[src/rtl/mips_multicycle_controller.sv]
// Multicycle MIPS control unit: Moore main FSM, combinational ALU decoder and PC-enable logic.
// Outputs decode the current state in the same cycle (pcen also follows zero); no backpressure, one state per clock.
module mips_multicycle_controller (
    input  logic       clk,
    input  logic       reset,
    input  logic [5:0] opcode,
    input  logic [5:0] funct,
    input  logic       zero,
    output logic       pcen,
    output logic       irwrite,
    output logic       regwrite,
    output logic       memwrite,
    output logic       alusrca,
    output logic       iord,
    output logic       memtoreg,
    output logic       regdst,
    output logic [1:0] alusrcb,
    output logic [1:0] pcsrc,
    output logic [2:0] alucontrol
);

    localparam logic [5:0] OP_RTYPE = 6'h00;
    localparam logic [5:0] OP_J     = 6'h02;
    localparam logic [5:0] OP_BEQ   = 6'h04;
    localparam logic [5:0] OP_ADDI  = 6'h08;
    localparam logic [5:0] OP_LW    = 6'h23;
    localparam logic [5:0] OP_SW    = 6'h2B;

    localparam logic [5:0] FN_ADD = 6'h20;
    localparam logic [5:0] FN_SUB = 6'h22;
    localparam logic [5:0] FN_AND = 6'h24;
    localparam logic [5:0] FN_OR  = 6'h25;
    localparam logic [5:0] FN_SLT = 6'h2A;

    typedef enum logic [3:0] {
        S_FETCH, S_DECODE, S_MEMADR, S_MEMRD, S_MEMWB, S_MEMWR,
        S_RTYPEEX, S_RTYPEWB, S_BEQEX, S_ADDIEX, S_ADDIWB, S_JEX
    } state_t;

    typedef enum logic [1:0] {
        ALUOP_ADD   = 2'b00,
        ALUOP_SUB   = 2'b01,
        ALUOP_FUNCT = 2'b10
    } aluop_t;

    state_t r_state;
    state_t w_next;
    aluop_t w_aluop;
    logic   w_pcwrite;
    logic   w_branch;
    logic   w_irwrite;
    logic   w_regwrite;
    logic   w_memwrite;

    always_ff @(posedge clk or negedge reset) begin
        if (!reset) r_state <= S_FETCH;
        else        r_state <= w_next;
    end

    always_comb begin
        w_next     = S_FETCH;
        w_pcwrite  = 1'b0;
        w_branch   = 1'b0;
        w_irwrite  = 1'b0;
        w_regwrite = 1'b0;
        w_memwrite = 1'b0;
        w_aluop    = ALUOP_ADD;
        alusrca    = 1'b0;
        iord       = 1'b0;
        memtoreg   = 1'b0;
        regdst     = 1'b0;
        alusrcb    = 2'b00;
        pcsrc      = 2'b00;
        case (r_state)
            S_FETCH: begin
                w_next    = S_DECODE;
                alusrcb   = 2'b01;
                w_irwrite = 1'b1;
                w_pcwrite = 1'b1;
            end
            S_DECODE: begin
                // Branch target is computed here so BEQEX only has to compare.
                alusrcb = 2'b11;
                case (opcode)
                    OP_LW, OP_SW: w_next = S_MEMADR;
                    OP_RTYPE:     w_next = S_RTYPEEX;
                    OP_BEQ:       w_next = S_BEQEX;
                    OP_ADDI:      w_next = S_ADDIEX;
                    OP_J:         w_next = S_JEX;
                    default:      w_next = S_FETCH;
                endcase
            end
            S_MEMADR: begin
                alusrca = 1'b1;
                alusrcb = 2'b10;
                case (opcode)
                    OP_LW:   w_next = S_MEMRD;
                    OP_SW:   w_next = S_MEMWR;
                    default: w_next = S_FETCH;
                endcase
            end
            S_MEMRD: begin
                w_next = S_MEMWB;
                iord   = 1'b1;
            end
            S_MEMWB: begin
                memtoreg   = 1'b1;
                w_regwrite = 1'b1;
            end
            S_MEMWR: begin
                iord       = 1'b1;
                w_memwrite = 1'b1;
            end
            S_RTYPEEX: begin
                w_next  = S_RTYPEWB;
                alusrca = 1'b1;
                w_aluop = ALUOP_FUNCT;
            end
            S_RTYPEWB: begin
                regdst     = 1'b1;
                w_regwrite = 1'b1;
            end
            S_BEQEX: begin
                alusrca  = 1'b1;
                w_aluop  = ALUOP_SUB;
                pcsrc    = 2'b01;
                w_branch = 1'b1;
            end
            S_ADDIEX: begin
                w_next  = S_ADDIWB;
                alusrca = 1'b1;
                alusrcb = 2'b10;
            end
            S_ADDIWB: w_regwrite = 1'b1;
            S_JEX: begin
                pcsrc     = 2'b10;
                w_pcwrite = 1'b1;
            end
            default: w_next = S_FETCH;
        endcase
    end

    always_comb begin
        alucontrol = 3'b010;
        case (w_aluop)
            ALUOP_SUB: alucontrol = 3'b110;
            ALUOP_FUNCT: begin
                case (funct)
                    FN_ADD:  alucontrol = 3'b010;
                    FN_SUB:  alucontrol = 3'b110;
                    FN_AND:  alucontrol = 3'b000;
                    FN_OR:   alucontrol = 3'b001;
                    FN_SLT:  alucontrol = 3'b111;
                    default: alucontrol = 3'b010;
                endcase
            end
            default: alucontrol = 3'b010;
        endcase
    end

    // Enables are gated by reset directly so writes stop the instant reset asserts.
    assign pcen     = reset & (w_pcwrite | (w_branch & zero));
    assign irwrite  = reset & w_irwrite;
    assign regwrite = reset & w_regwrite;
    assign memwrite = reset & w_memwrite;

endmodule

[config.mk]
export PLATFORM = ihp-sg13g2
export DESIGN_NAME = mips_multicycle_controller
export DESIGN_NICKNAME = d
export VERILOG_FILES = /design/src/rtl/mips_multicycle_controller.sv
export SDC_FILE = /design/constraint.sdc
export NUM_CORES = 1
export LEC_CHECK = 0
export BUFFER_PORTS_ARGS = -buffer_cell sg13g2_buf_4
export CORE_AREA = 30 30 93 96
export DETAILED_ROUTE_END_ITERATION = 7
export DIE_AREA = 0 0 123 126
export PLACE_DENSITY = 0.57
export SYNTH_ARGS = -nofsm -noshare
export SYNTH_HDL_FRONTEND = slang
export SYNTH_SLANG_ARGS = --single-unit
[constraint.sdc]
create_clock -name clk -period 0.8 [get_ports clk]
set_input_delay 0 -clock clk [delete_from_list [all_inputs] [get_ports clk]]
set_output_delay 0 -clock clk [all_outputs]
set_load 0.01 [all_outputs]
## Word level (Yosys, flattened, before mapping)

Index checks and enable logic that the tools add are counted.

- Register bits after elaboration: 4
- Input bits: 15
- Output and inout bits: 15
- Logic and storage cells: 54

- Equality and inequality tests: 22
- Multiplexer cells: 17
- Bitwise operators: 6
- Reductions and logical operators: 8

Operators by type and width:

| operator | number |
|---|---|
| $eq 6x6->1 const B | 6 |
| $pmux 4 s6 | 1 |
| $pmux 4 s5 | 1 |
| $eq 4x3->1 const B | 4 |
| $eq 4x4->1 const B | 4 |
| $pmux 3 s2 | 2 |
| $pmux 3 s4 | 1 |
| $mux 1 | 9 |
| $eq 4x2->1 const B | 2 |
| $pmux 2 s2 | 2 |
| $reduce_or 2->1 | 4 |
| $eq 6x2->1 const B | 1 |
| $eq 6x3->1 const B | 1 |
| $eq 6x4->1 const B | 1 |
| $logic_not 6->1 | 1 |
| $pmux 2 s3 | 1 |
| $and 1x1->1 | 5 |
| $eq 4x1->1 const B | 1 |
| $logic_not 4->1 | 1 |
| $reduce_or 4->1 | 1 |
| $reduce_or 3->1 | 1 |
| $eq 2x1->1 const B | 1 |
| $eq 2x2->1 const B | 1 |
| $or 1x1->1 | 1 |

## Longest topological paths before layout

Gate-level depths: netlist of the first run.

- Depth after elaboration: 5
- Gate-level depth with buffers: 5

## Worst setup path before layout of the first run

Ideal clock, no wire load.

- Path type: flip-flop to flip-flop
- Start: reg r_state[1]
- End: reg r_state[1]
- Data arrival time: 619 ps
- Required time: 683 ps
- Setup slack: 64 ps
- Stages on the path, launching flop included: 5
- Cell sequence: dfrbpq_1 -> nor2b_2 -> nand2b_1 -> o21ai_1 -> a21o_1

- Word-level cells in the longest chain between the ends: 2

Ends and longest elaborated chain:

| element | RTL line | RTL |
|---|---|---|
| from (decl) | 46 | `state_t r_state;` |
| from (signal assigned) | 57 | `else r_state <= w_next;` |
| $eq 4x4->1 (tied with other cells) | 74 | `case (r_state)` |
| $pmux 4 s6 * | 74 |  |
| via w_next[1] | 47 | `state_t w_next;` |

The timed path passes the listed nets; every way through them passes the cells marked *.

## Final worst setup path of the first run

- Start: reg r_state[1]
- End: out alucontrol[2]

- Word-level cells in the longest chain between the ends: 4

Ends and longest elaborated chain:

| element | RTL line | RTL |
|---|---|---|
| $eq 4x4->1 / $eq 4x3->1 (equally long branches) | 74 |  |
| $pmux 2 s2 * | 74 |  |
| $eq 2x2->1 / $eq 2x1->1 (equally long branches) | 145 | `case (w_aluop)` |
| $pmux 3 s2 * | 145 |  |
| to (decl) | 19 | `output logic [2:0] alucontrol` |

Every way passes the cells marked *; elsewhere a longest branch is shown, timed or not.

==> impl_results.md, run 1 <==
* Grt ovf at 0
* Post-Syn Instances at 79
* Tap cells at 0
* Yosys reg bits at 4
* Remaining antenna violation count at 0
* Worst-path clk slew at 0.03 ns
* Sequential area share after synthesis at 21.14%
* Post-layout min period at 0.9065 ns
* Largest net degree at the start of global routing at 8
* CTS tree: done
* Mapped Nets at 94
* Worst-margin pin slew at 0.1831 ns
* CTS Buf Count at 3
* Hpwl dp at 2523 um
* Initial antenna violation count at 0
* Fmax at 1.103 GHz
* Nets at 152
* Port Buffer Count at 29
* Clock buffer depth at 2
* Area grow syn2layout at 83.95%
* CP Class: reg -> out
* Row Count at 17
* DIE AREA at 0.01550 sq mm
* DIE WIDTH at 123 um
* First-pass GRT wire length at 4572 um
* Hold Vio Cnt, Final at 0
* Rel. slew slack at 92.70%
* Sequential Power Share at 29.4%
* Hold-fix buffers, CTS at 0
* Critical Path RT at 0.80 ns
* Chip Height at 126 um
* RSZ-0062 raised after global routing: yes
* Diode count at 0
* Yosys warnings at 1
* Setup crit start kind: register
* Largest register by flop count: r_state
* Max reg flops at 4
* Clock power share at 9.7%
* Core Area at 0.004010 sq mm
* Tcrit/Tclk final at 113.3%
* H-tree depth at 1
* IO Count at 30
* Slew Viols, Final at 0
* Result of the run: complete, but fails checks
* Number of global-route vias before repair at 701
* Pleak at 0.1573 uW
* Power per cell area at 746.6 mW/mm^2
* Placer Congestion at 0.5562
* Hold Path Class: in -> async
* Via density at 5.385
* Initial core utilization at 23.12%
* Post-synthesis instance area at 927.2 sq um
* Detailed Routing Iterations Pass 1 at 4
* Final setup vio count at 9
* Pins over their fanout limit at 0
* Largest regs: r_state (4)
* VDD IR max at 14390 uV
* Share of layout cells above drive strength 1 at 43.70%
* Clk_skew at 0.002900 ns
* Crit Path Max Fanout at 4
* DRC viols at 0
* Cell Int Power at 867.1 uW
* Synth unique cells at 28
* Setup_tns at -0.6435 ns
* Sw Ratio at 31.90%
* Comb pwr share at 60.9%
* Routed WL per cell at 23.66 um
* Synth area leader: dfrbpq_1
* DP Cell Count at 119
* Violated checks: setup timing
* Post-route insts no fill at 135
* Fill cells at 267
* CTS root buf: buf_2
* Syn Area/Cell at 11.74 sq um
* Top_reg_cell synth: dfrbpq_1
* Initial DRC count at 41
* Synth top area share at 21.14%
* Worst-skew pair later-pin latency at 0.14 ns
* FF+latch area at 203.2 sq um
* WL final at 3194 um
* Sink Count at 4
* Routed vias at 727
* Switching pwr at 406.2 uW
* GRT Total Usage at 2.712%
* Largest cells by area after synthesis: dfrbpq_1 (21%), nand2b_1 (12%), nor2_1 (7.8%)
* Worst Setup End Kind: output pin
* Slack of the critical path at -0.1065 ns
* Data arrival, critical path at 0.91 ns
* Multi-input logic area at 694.9 sq um
* Place WS at -0.004197 ns
* Max_cap viols at 0
-- cell type report --
type | count | share of cell area [%]
repair buffers | 57 | 44.15
flip-flops and latches | 4 | 11.91
multi-input cells | 66 | 40.74
clock buffers | 3 | 1.596
inverters | 5 | 1.596
-- through the flow --
step / hold WS (ns) / utilization, % / instance area, sq um / power [uW]
global placement: 0.2081 / 35.79 / 1435 / 932.0
CTS: 0.06425 / 40.00 / 1604 / 1175
floorplan: 0.07933 / - / 927.2 / 659.8
finish: 0.06218 / 42.53 / 1706 / 1273
detailed placement: 0.2075 / 35.79 / 1435 / 937.8
global route: 0.06354 / 42.53 / 1706 / 1353
-- what timing repair did --
action	CTS	global route
pin swaps	4	4
setup buffers	5	8
gates resized for setup	16	9
endpoints found under the setup margin	12	16
-- synth_stat cells, types with 3 or more instances --
| cell type | n |
|---|---|
| nor2_1 | 10 |
| inv_1 | 5 |
| nor3_1 | 7 |
| a21oi_1 | 4 |
| nor2b_1 | 3 |
| nand2_1 | 4 |
| o21ai_1 | 4 |
| a22oi_1 | 3 |
| dfrbpq_1 | 4 |
| nand2b_1 | 12 |
-- layout by cell type, fill, tap and decap left out, types with 2 or more instances in the layout --
cell type	instances
nand2b_1	11
o21ai_1	4
inv_1	5
buf_1	19
nand4_1	2
nor3_1	7
buf_8	6
dfrbpq_2	4
nand2_1	4
nor2b_1	2
a21oi_1	2
buf_4	27
nor2_1	6
a22oi_1	3
buf_2	7
nand3_1	2
nor2_2	4
nor2b_2	3
a21oi_2	2
-- final timing paths --
check | startpoint | endpoint | slack [ns] | depth (start not counted)
max in group asynchronous | reset | r_state[2] | 0.71 | 1
setup / recovery | r_state[1] | alucontrol[2] | -0.11 | 5
hold reg to reg | r_state[2] | r_state[3] | 0.46 | 3
hold / removal | reset | r_state[1] | 0.06 | 1
setup reg to reg | r_state[1] | r_state[1] | -0.09 | 6
min in group clk | opcode[3] | r_state[2] | 0.11 | 3
-- critical path, stage by stage (launching register included) --
cell	delay [ns]
dfrbpq_2	0.20
nor2b_2	0.13
nand4_1	0.18
nor2b_1	0.08
or2_1	0.10
buf_8	0.07
-- cells by family after synthesis --
group | after synthesis | synth area share (%)
compound gates | 13 | 14.28
xor+xnor | 2 | 3.131
buf+inv | 9 | 9.003
flops | 4 | 21.14
mux | 2 | 4.110
simple gates | 49 | 48.34
-- power by group through the flow --
stage | Sequential, uW | Clock [uW] | Combinational (uW)
after CTS | 369 | 124 | 683
after global routing | 377 | 130 | 846
after detailed placement | 365 | 0 | 573
after global placement | 363 | 0 | 569
final | 375 | 123 | 776
after floorplan | 346 | 0 | 314
-- per-layer routing --
metal	global-route usage [%]	part of all wire [%]	wire, um
Metal4	0	0.72	23
Metal5	0	0	0
Metal2	6.543	50	1612
Metal3	4.548	49	1558
(Power assumes the default switching activity.)
==> run 2: changes to the inputs <==
--- a/config.mk
+++ b/config.mk
@@ -6,8 +6,10 @@
 export NUM_CORES = 1
 export LEC_CHECK = 0
+export ABC_AREA = 0
 export BUFFER_PORTS_ARGS = -buffer_cell sg13g2_buf_4
 export CORE_AREA = 30 30 93 96
 export DETAILED_ROUTE_END_ITERATION = 7
 export DIE_AREA = 0 0 123 126
+export HOLD_SLACK_MARGIN = 0.03
 export PLACE_DENSITY = 0.57
 export SYNTH_ARGS = -nofsm -noshare
==> constraint.sdc (replaced) <==
create_clock -name clk -period 0.8 [get_ports clk]
set_input_delay 0.08 -clock clk [delete_from_list [all_inputs] [get_ports clk]]
set_output_delay 0.08 -clock clk [all_outputs]
set_load 0.01 [all_outputs]
==> run 2 against run 1 <==
Net effect: the flow still finishes with violations (setup timing); largest power group unchanged; via count is 1.9% lower; non-clock buffer count grew 2; cell count grew 1.5%; cell area grew 0.43%; clock power barely moved.
==> impl_results.md, run 2 (synthesis gave the netlist of run 1 again) <==
* Result of the run: complete, but fails checks
* Violated checks: setup timing
* Area grow syn2layout at 84.74%
* DIE WIDTH at 123 um (unchanged)
* Clock buffer depth at 2 (unchanged)
* Post-layout min period at 0.9544 ns (+0.04790 ns)
* Initial core utilization at 23.12% (unchanged)
* Slew Viols, Final at 0 (unchanged)
* Wl on Metal2 at 1674 um (+3.8%)
* Pins over their fanout limit at 0 (unchanged)
* IO Count at 30 (unchanged)
* WL Metal4 at 14 um (-39%)
* Share of layout cells above drive strength 1 at 47.45% (+3.7 points)
* Port Buffer Count at 29 (unchanged)
* Fmax at 1.048 GHz (-5.0%)
* Core Area at 0.004010 sq mm (unchanged)
* Power per cell area at 713.9 mW/mm^2 (-4.4%)
* Setup crit start kind: register
* Grt ovf at 0 (unchanged)
* Chip Height at 126 um (unchanged)
* Most frequent cells in the layout: buf_4 (26), buf_1 (17), buf_2 (13)
* Hold Vio Cnt, Final at 0 (unchanged)
* CTS tree: done
* CP Class: reg -> out
* Nets at 154 (+1.3%)
* H-tree depth at 1 (unchanged)
* Worst-margin pin slew at 0.1929 ns (+0.009741 ns)
* Clk_skew at 0.001660 ns (-0.001240 ns)
* Worst Setup End Kind: output pin
* Largest net degree at the start of global routing at 8 (unchanged)
* Via density at 5.204 (-3.4%)
* Metal3 WL at 1467 um (-5.8%)
* Remaining antenna violation count at 0 (unchanged)
* Pleak at 0.1533 uW (-2.5%)
* Diode count at 0 (unchanged)
* Largest register by flop count: r_state
* RSZ-0062 raised after global routing: yes
* Tap cells at 0 (unchanged)
* Row Count at 17 (unchanged)
* Largest regs: r_state (4)
* Max_cap viols at 0 (unchanged)
* CTS Buf Count at 3 (unchanged)
* Crit Path Max Fanout at 3 (-1)
* Worst-skew pair later-pin latency at 0.14 ns (about the same)
* Layout Utilization at 42.71% (+0.18 points)
* Final setup vio count at 16 (+7)
* CTS root buf: buf_2
* Hold-fix buffers, CTS at 0 (unchanged)
* GRT Total Usage at 2.706% (-0.0064 points)
* Initial antenna violation count at 0 (unchanged)
* Data arrival, critical path at 0.87 ns (-0.04 ns)
* Sink Count at 4 (unchanged)
* Routed vias at 713 (-1.9%)
* Hpwl dp at 2597 um (+2.9%)
* DP Cell Count at 124 (+4.2%)
* Commonest non-fill, non-tap cell in the layout: buf_4
* Detailed Routing Iterations Pass 1 at 4 (unchanged)
* Post-route insts no fill at 137 (+1.5%)
* First-pass GRT wire length at 4694 um (+2.7%)
* VDD IR max at 4888 uV (-66%)
* Placer Congestion at 0.5551 (-0.20%)
* Max reg flops at 4 (unchanged)
* DRC viols at 0 (unchanged)
* Number of global-route vias before repair at 721 (+2.9%)
* WL final at 3156 um (-1.2%)
* Routed WL per cell at 23.04 um (-2.6%)
* Rel. slew slack at 92.31% (-0.39 points)
* Hold Path Class: in -> async
* Worst-path clk slew at 0.03 ns (about the same)
* DIE AREA at 0.01550 sq mm (unchanged)
* Critical Path RT at 0.72 ns (-0.08 ns)
* Tcrit/Tclk final at 119.3% (+6.0 points)
* Slack of the critical path at -0.1544 ns (-0.04790 ns)
* Initial DRC count at 34 (-17%)
==> run 2: area by class of cell <==
class	instances	area, sq um
clock buffer	3	27.22
timing repair buffer	59	733.0
inverter	5	27.22
fill	278	2297
multi-input combinational	66	723.9
sequential	4	201.4
==> run 2: worst paths after layout <==
| path | start | endpoint | slack [ns] | depth (start not counted) |
|---|---|---|---|---|
| max | r_state[1] | alucontrol[2] | -0.15 | 5 |
| min | reset | r_state[0] | 0.14 | 1 |
| max reg2reg | r_state[3] | r_state[1] | -0.07 | 6 |
| min reg2reg | r_state[0] | r_state[2] | 0.48 | 3 |
| max in group asynchronous | reset | r_state[1] | 0.63 | 1 |
| min in group clk | opcode[3] | r_state[2] | 0.18 | 3 |
==> run 2: per-stage QoR <==
| stage | total power, uW | setup WS, ns | hold WS [ns] | setup TNS [ns] | instance area [sq um] |
|---|---|---|---|---|---|
| floorplan | 659.8 | 0.06439 | 0.1770 | 0 | 927.2 |
| global placement | 958.1 | -0.01463 | 0.2874 | -0.04072 | 1450 |
| detailed placement | 960.4 | -0.05352 | 0.2850 | -0.1252 | 1450 |
| CTS | 1174 | -0.1651 | 0.1430 | -1.524 | 1635 |
| global route | 1297 | -0.2051 | 0.1447 | -2.160 | 1713 |
| finish | 1223 | -0.1544 | 0.1435 | -1.287 | 1713 |
==> run 2: metal layers <==
metal | up-vias | GRT usage [%] | share of wire [%]
Metal5 | - | 0 | 0
Metal2 | 315 | 6.812 | 53
Metal4 | 0 | 0 | 0.44
Metal3 | 8 | 4.322 | 46
Metal1 | 390 | - | -
==> run 2: critical path, cell delays in order, from the launching register on <==
cell      delay, ns
dfrbpq_2       0.19
nor2b_2        0.12
nand4_1        0.16
nor2b_1        0.08
or2_1          0.10
buf_8          0.08
==> run 2: report_power, final <==
| part | switching (uW) | internal [uW] |
|---|---|---|
| Sequential | 22.8 | 335 |
| Clock | 49.7 | 73.1 |
| Combinational | 333 | 410 |
==> run 2: repair_timing <==
item | CTS | global route
setup buffers | 6 | 5
pin swaps | 4 | 4
endpoints found under the hold margin | 0 | 0
setup endpoints to repair | 18 | 19
gates resized for setup | 19 | 12
==> run 3: changes to the inputs <==
- CORE_AREA: 30 30 93 96 -> 24 24 87 90
- DIE_AREA: 0 0 123 126 -> 0 0 111 114
==> run 3 against run 2 <==
Net effect: the run still ends with setup timing unresolved; critical path depth unchanged; largest power group unchanged; clock power increased by 3%; highest routed layer unchanged; critical endpoint is now alucontrol[0]; total power increased by 6.5%.
==> impl_results.md, run 3 (synthesis gave the netlist of run 1 again) <==
* CTS Buf Count at 3 (unchanged)
* Fill cells at 249 (-10%)
* Clock buffer depth at 2 (unchanged)
* Remaining antenna violation count at 0 (unchanged)
* Initial core utilization at 24.38% (+1.3 points)
* Via density at 5.239 (+0.67%)
* Layout Utilization at 46.09% (+3.4 points)
* VDD IR max at 6047 uV (+24%)
* Initial antenna violation count at 0 (unchanged)
* Pins over their fanout limit at 0 (unchanged)
* Data arrival, critical path at 0.89 ns (+0.02 ns)
* H-tree depth at 1 (unchanged)
* Critical Path RT at 0.72 ns (about the same)
* Placer Congestion at 0.5214 (-6.1%)
* Share of layout cells above drive strength 1 at 50.00% (+2.6 points)
* Slack of the critical path at -0.1737 ns (-0.01933 ns)
* Post-route insts no fill at 138 (+0.73%)
* DP Cell Count at 125 (+0.81%)
* Hold Vio Cnt, Final at 0 (unchanged)
* Setup crit start kind: register
* Sink Count at 4 (unchanged)
* DIE AREA at 0.01265 sq mm (-18%)
* Clk_skew at 0.006542 ns (+0.004882 ns)
* RSZ-0062 raised after global routing: yes
* Max reg flops at 4 (unchanged)
* FF-to-FF setup slack at -0.12 ns (-0.05 ns)
* Crit Path Max Fanout at 3 (unchanged)
* Reg2reg end: r_state[1]
* CP peak stage delay at 0.19 ns (about the same)
* GRT Total Usage at 3.394% (+0.69 points)
* Multi-input logic area at 731.2 sq um (+1.0%)
* Final setup vio count at 14 (-2)
* Hpwl dp at 2455 um (-5.5%)
* Rel. slew slack at 91.91% (-0.40 points)
* Power per cell area at 742.7 mW/mm^2 (+4.0%)
* PnR Total Power at 1302 uW (+6.5%)
* WL final at 3094 um (-2.0%)
* Most frequent cells in the layout: buf_4 (30), buf_1 (17), nand2b_1 (10), buf_2 (10), nor2_1 (7)
* Hold Path Class: in -> async
* Fmax at 1.027 GHz (-2.0%)
* Largest register by flop count: r_state
* Diode count at 0 (unchanged)
* Worst Setup End Kind: output pin
* Reg2Reg Depth at 6 (unchanged)
* Grt ovf at 0 (unchanged)
* Port Buffer Count at 29 (unchanged)
* Result of the run: complete, but fails checks
* Number of global-route vias before repair at 725 (+0.55%)
* Chip Height at 114 um (-9.5%)
* Routed vias at 723 (+1.4%)
* Pleak at 0.1411 uW (-8.0%)
* CTS root buf: buf_2
* Initial DRC count at 44 (+29%)
* FF+latch area at 203.2 sq um (+0.90%)
* Worst-skew pair later-pin latency at 0.14 ns (about the same)
* Violated checks: setup timing
* Largest regs: r_state (4)
* Tcrit/Tclk final at 121.7% (+2.4 points)
* Routed WL per cell at 22.42 um (-2.7%)
* Worst-margin pin slew at 0.2029 ns (+0.01002 ns)
* Hold-fix buffers, CTS at 0 (unchanged)
* DIE WIDTH at 111 um (-9.8%)
* FF-to-FF Start: r_state[1]
* Post-layout min period at 0.9737 ns (+0.01933 ns)
* Row Count at 16 (-1)
* First-pass GRT wire length at 4716 um (+0.47%)
* CP Class: reg -> out
* Detailed Routing Iterations Pass 1 at 4 (unchanged)
* Area grow syn2layout at 89.04%
* Largest net degree at the start of global routing at 8 (unchanged)
* Nets at 155 (+0.65%)
* Worst-path clk slew at 0.03 ns (about the same)
* Commonest non-fill, non-tap cell in the layout: buf_4
* Slowest cell on the critical path: dfrbpq_2
* Core Area at 0.003803 sq mm (-5.2%)
* Max_cap viols at 0 (unchanged)
* CTS tree: done
* Crit-path cells: nor2b_2 > nand4_1 > buf_1 > nor2_1 > buf_4
* IO Count at 30 (unchanged)
* Slew Viols, Final at 0 (unchanged)
* Tap cells at 0 (unchanged)
* DRC viols at 0 (unchanged)
* WP buf/inv at 2 (+1)
* CP top delay family: simple AND/OR/NAND/NOR gates
[run 3: worst max path at each step]
stage	startpoint	end	slack (ns)	depth (start not counted)
global placement	r_state[2]	r_state[0]	-0.02	5
floorplan	r_state[1]	r_state[1]	0.06	4
CTS	r_state[2]	alucontrol[0]	-0.15	5
detailed placement	r_state[1]	alucontrol[2]	-0.05	5
finish	r_state[2]	alucontrol[0]	-0.17	5
global route	r_state[2]	alucontrol[0]	-0.25	5
[run 3: metal layers]
| metal | share of wire [%] | global-route usage (%) | up-vias | wire (um) |
|---|---|---|---|---|
| Metal3 | 42 | 5.229 | 12 | 1310 |
| Metal2 | 56 | 8.831 | 318 | 1748 |
| Metal1 | - | - | 393 | - |
| Metal5 | 0 | 0 | - | 0 |
| Metal4 | 1.2 | 0 | 0 | 36 |
[run 3: area by class of cell]
cell class / instances / area share, %
inverters: 5 / 1.553
multi-input cells: 66 / 41.72
clock buffers: 3 / 1.553
flip-flops and latches: 4 / 11.59
repair buffers: 60 / 43.58
[run 3: per-stage QoR]
step	hold slack (ns)	setup slack (ns)	setup TNS (ns)	cell area (sq um)
2_1_floorplan	0.1770	0.06439	0	927.2
3_3_place_gp	0.2864	-0.01502	-0.02793	1475
3_5_place_dp	0.2874	-0.04656	-0.05118	1475
4_1_cts	0.1392	-0.1534	-1.531	1651
5_1_grt	0.1361	-0.2474	-2.589	1753
6_report	0.1377	-0.1737	-1.558	1753
[run 3: repair_timing]
action / in CTS / in global routing
setup buffers: 7 / 3
pin swaps: 3 / 8
setup endpoints to repair: 17 / 19
gates resized for setup: 13 / 16
[run 3: where the power goes]
| part | switching [uW] | total [uW] | internal [uW] |
|---|---|---|---|
| clock | 53.3 | 127 | 73.1 |
| combinational | 347 | 818 | 471 |
| sequential | 22.0 | 358 | 336 |
| total | 422 | 1300 | 879 |
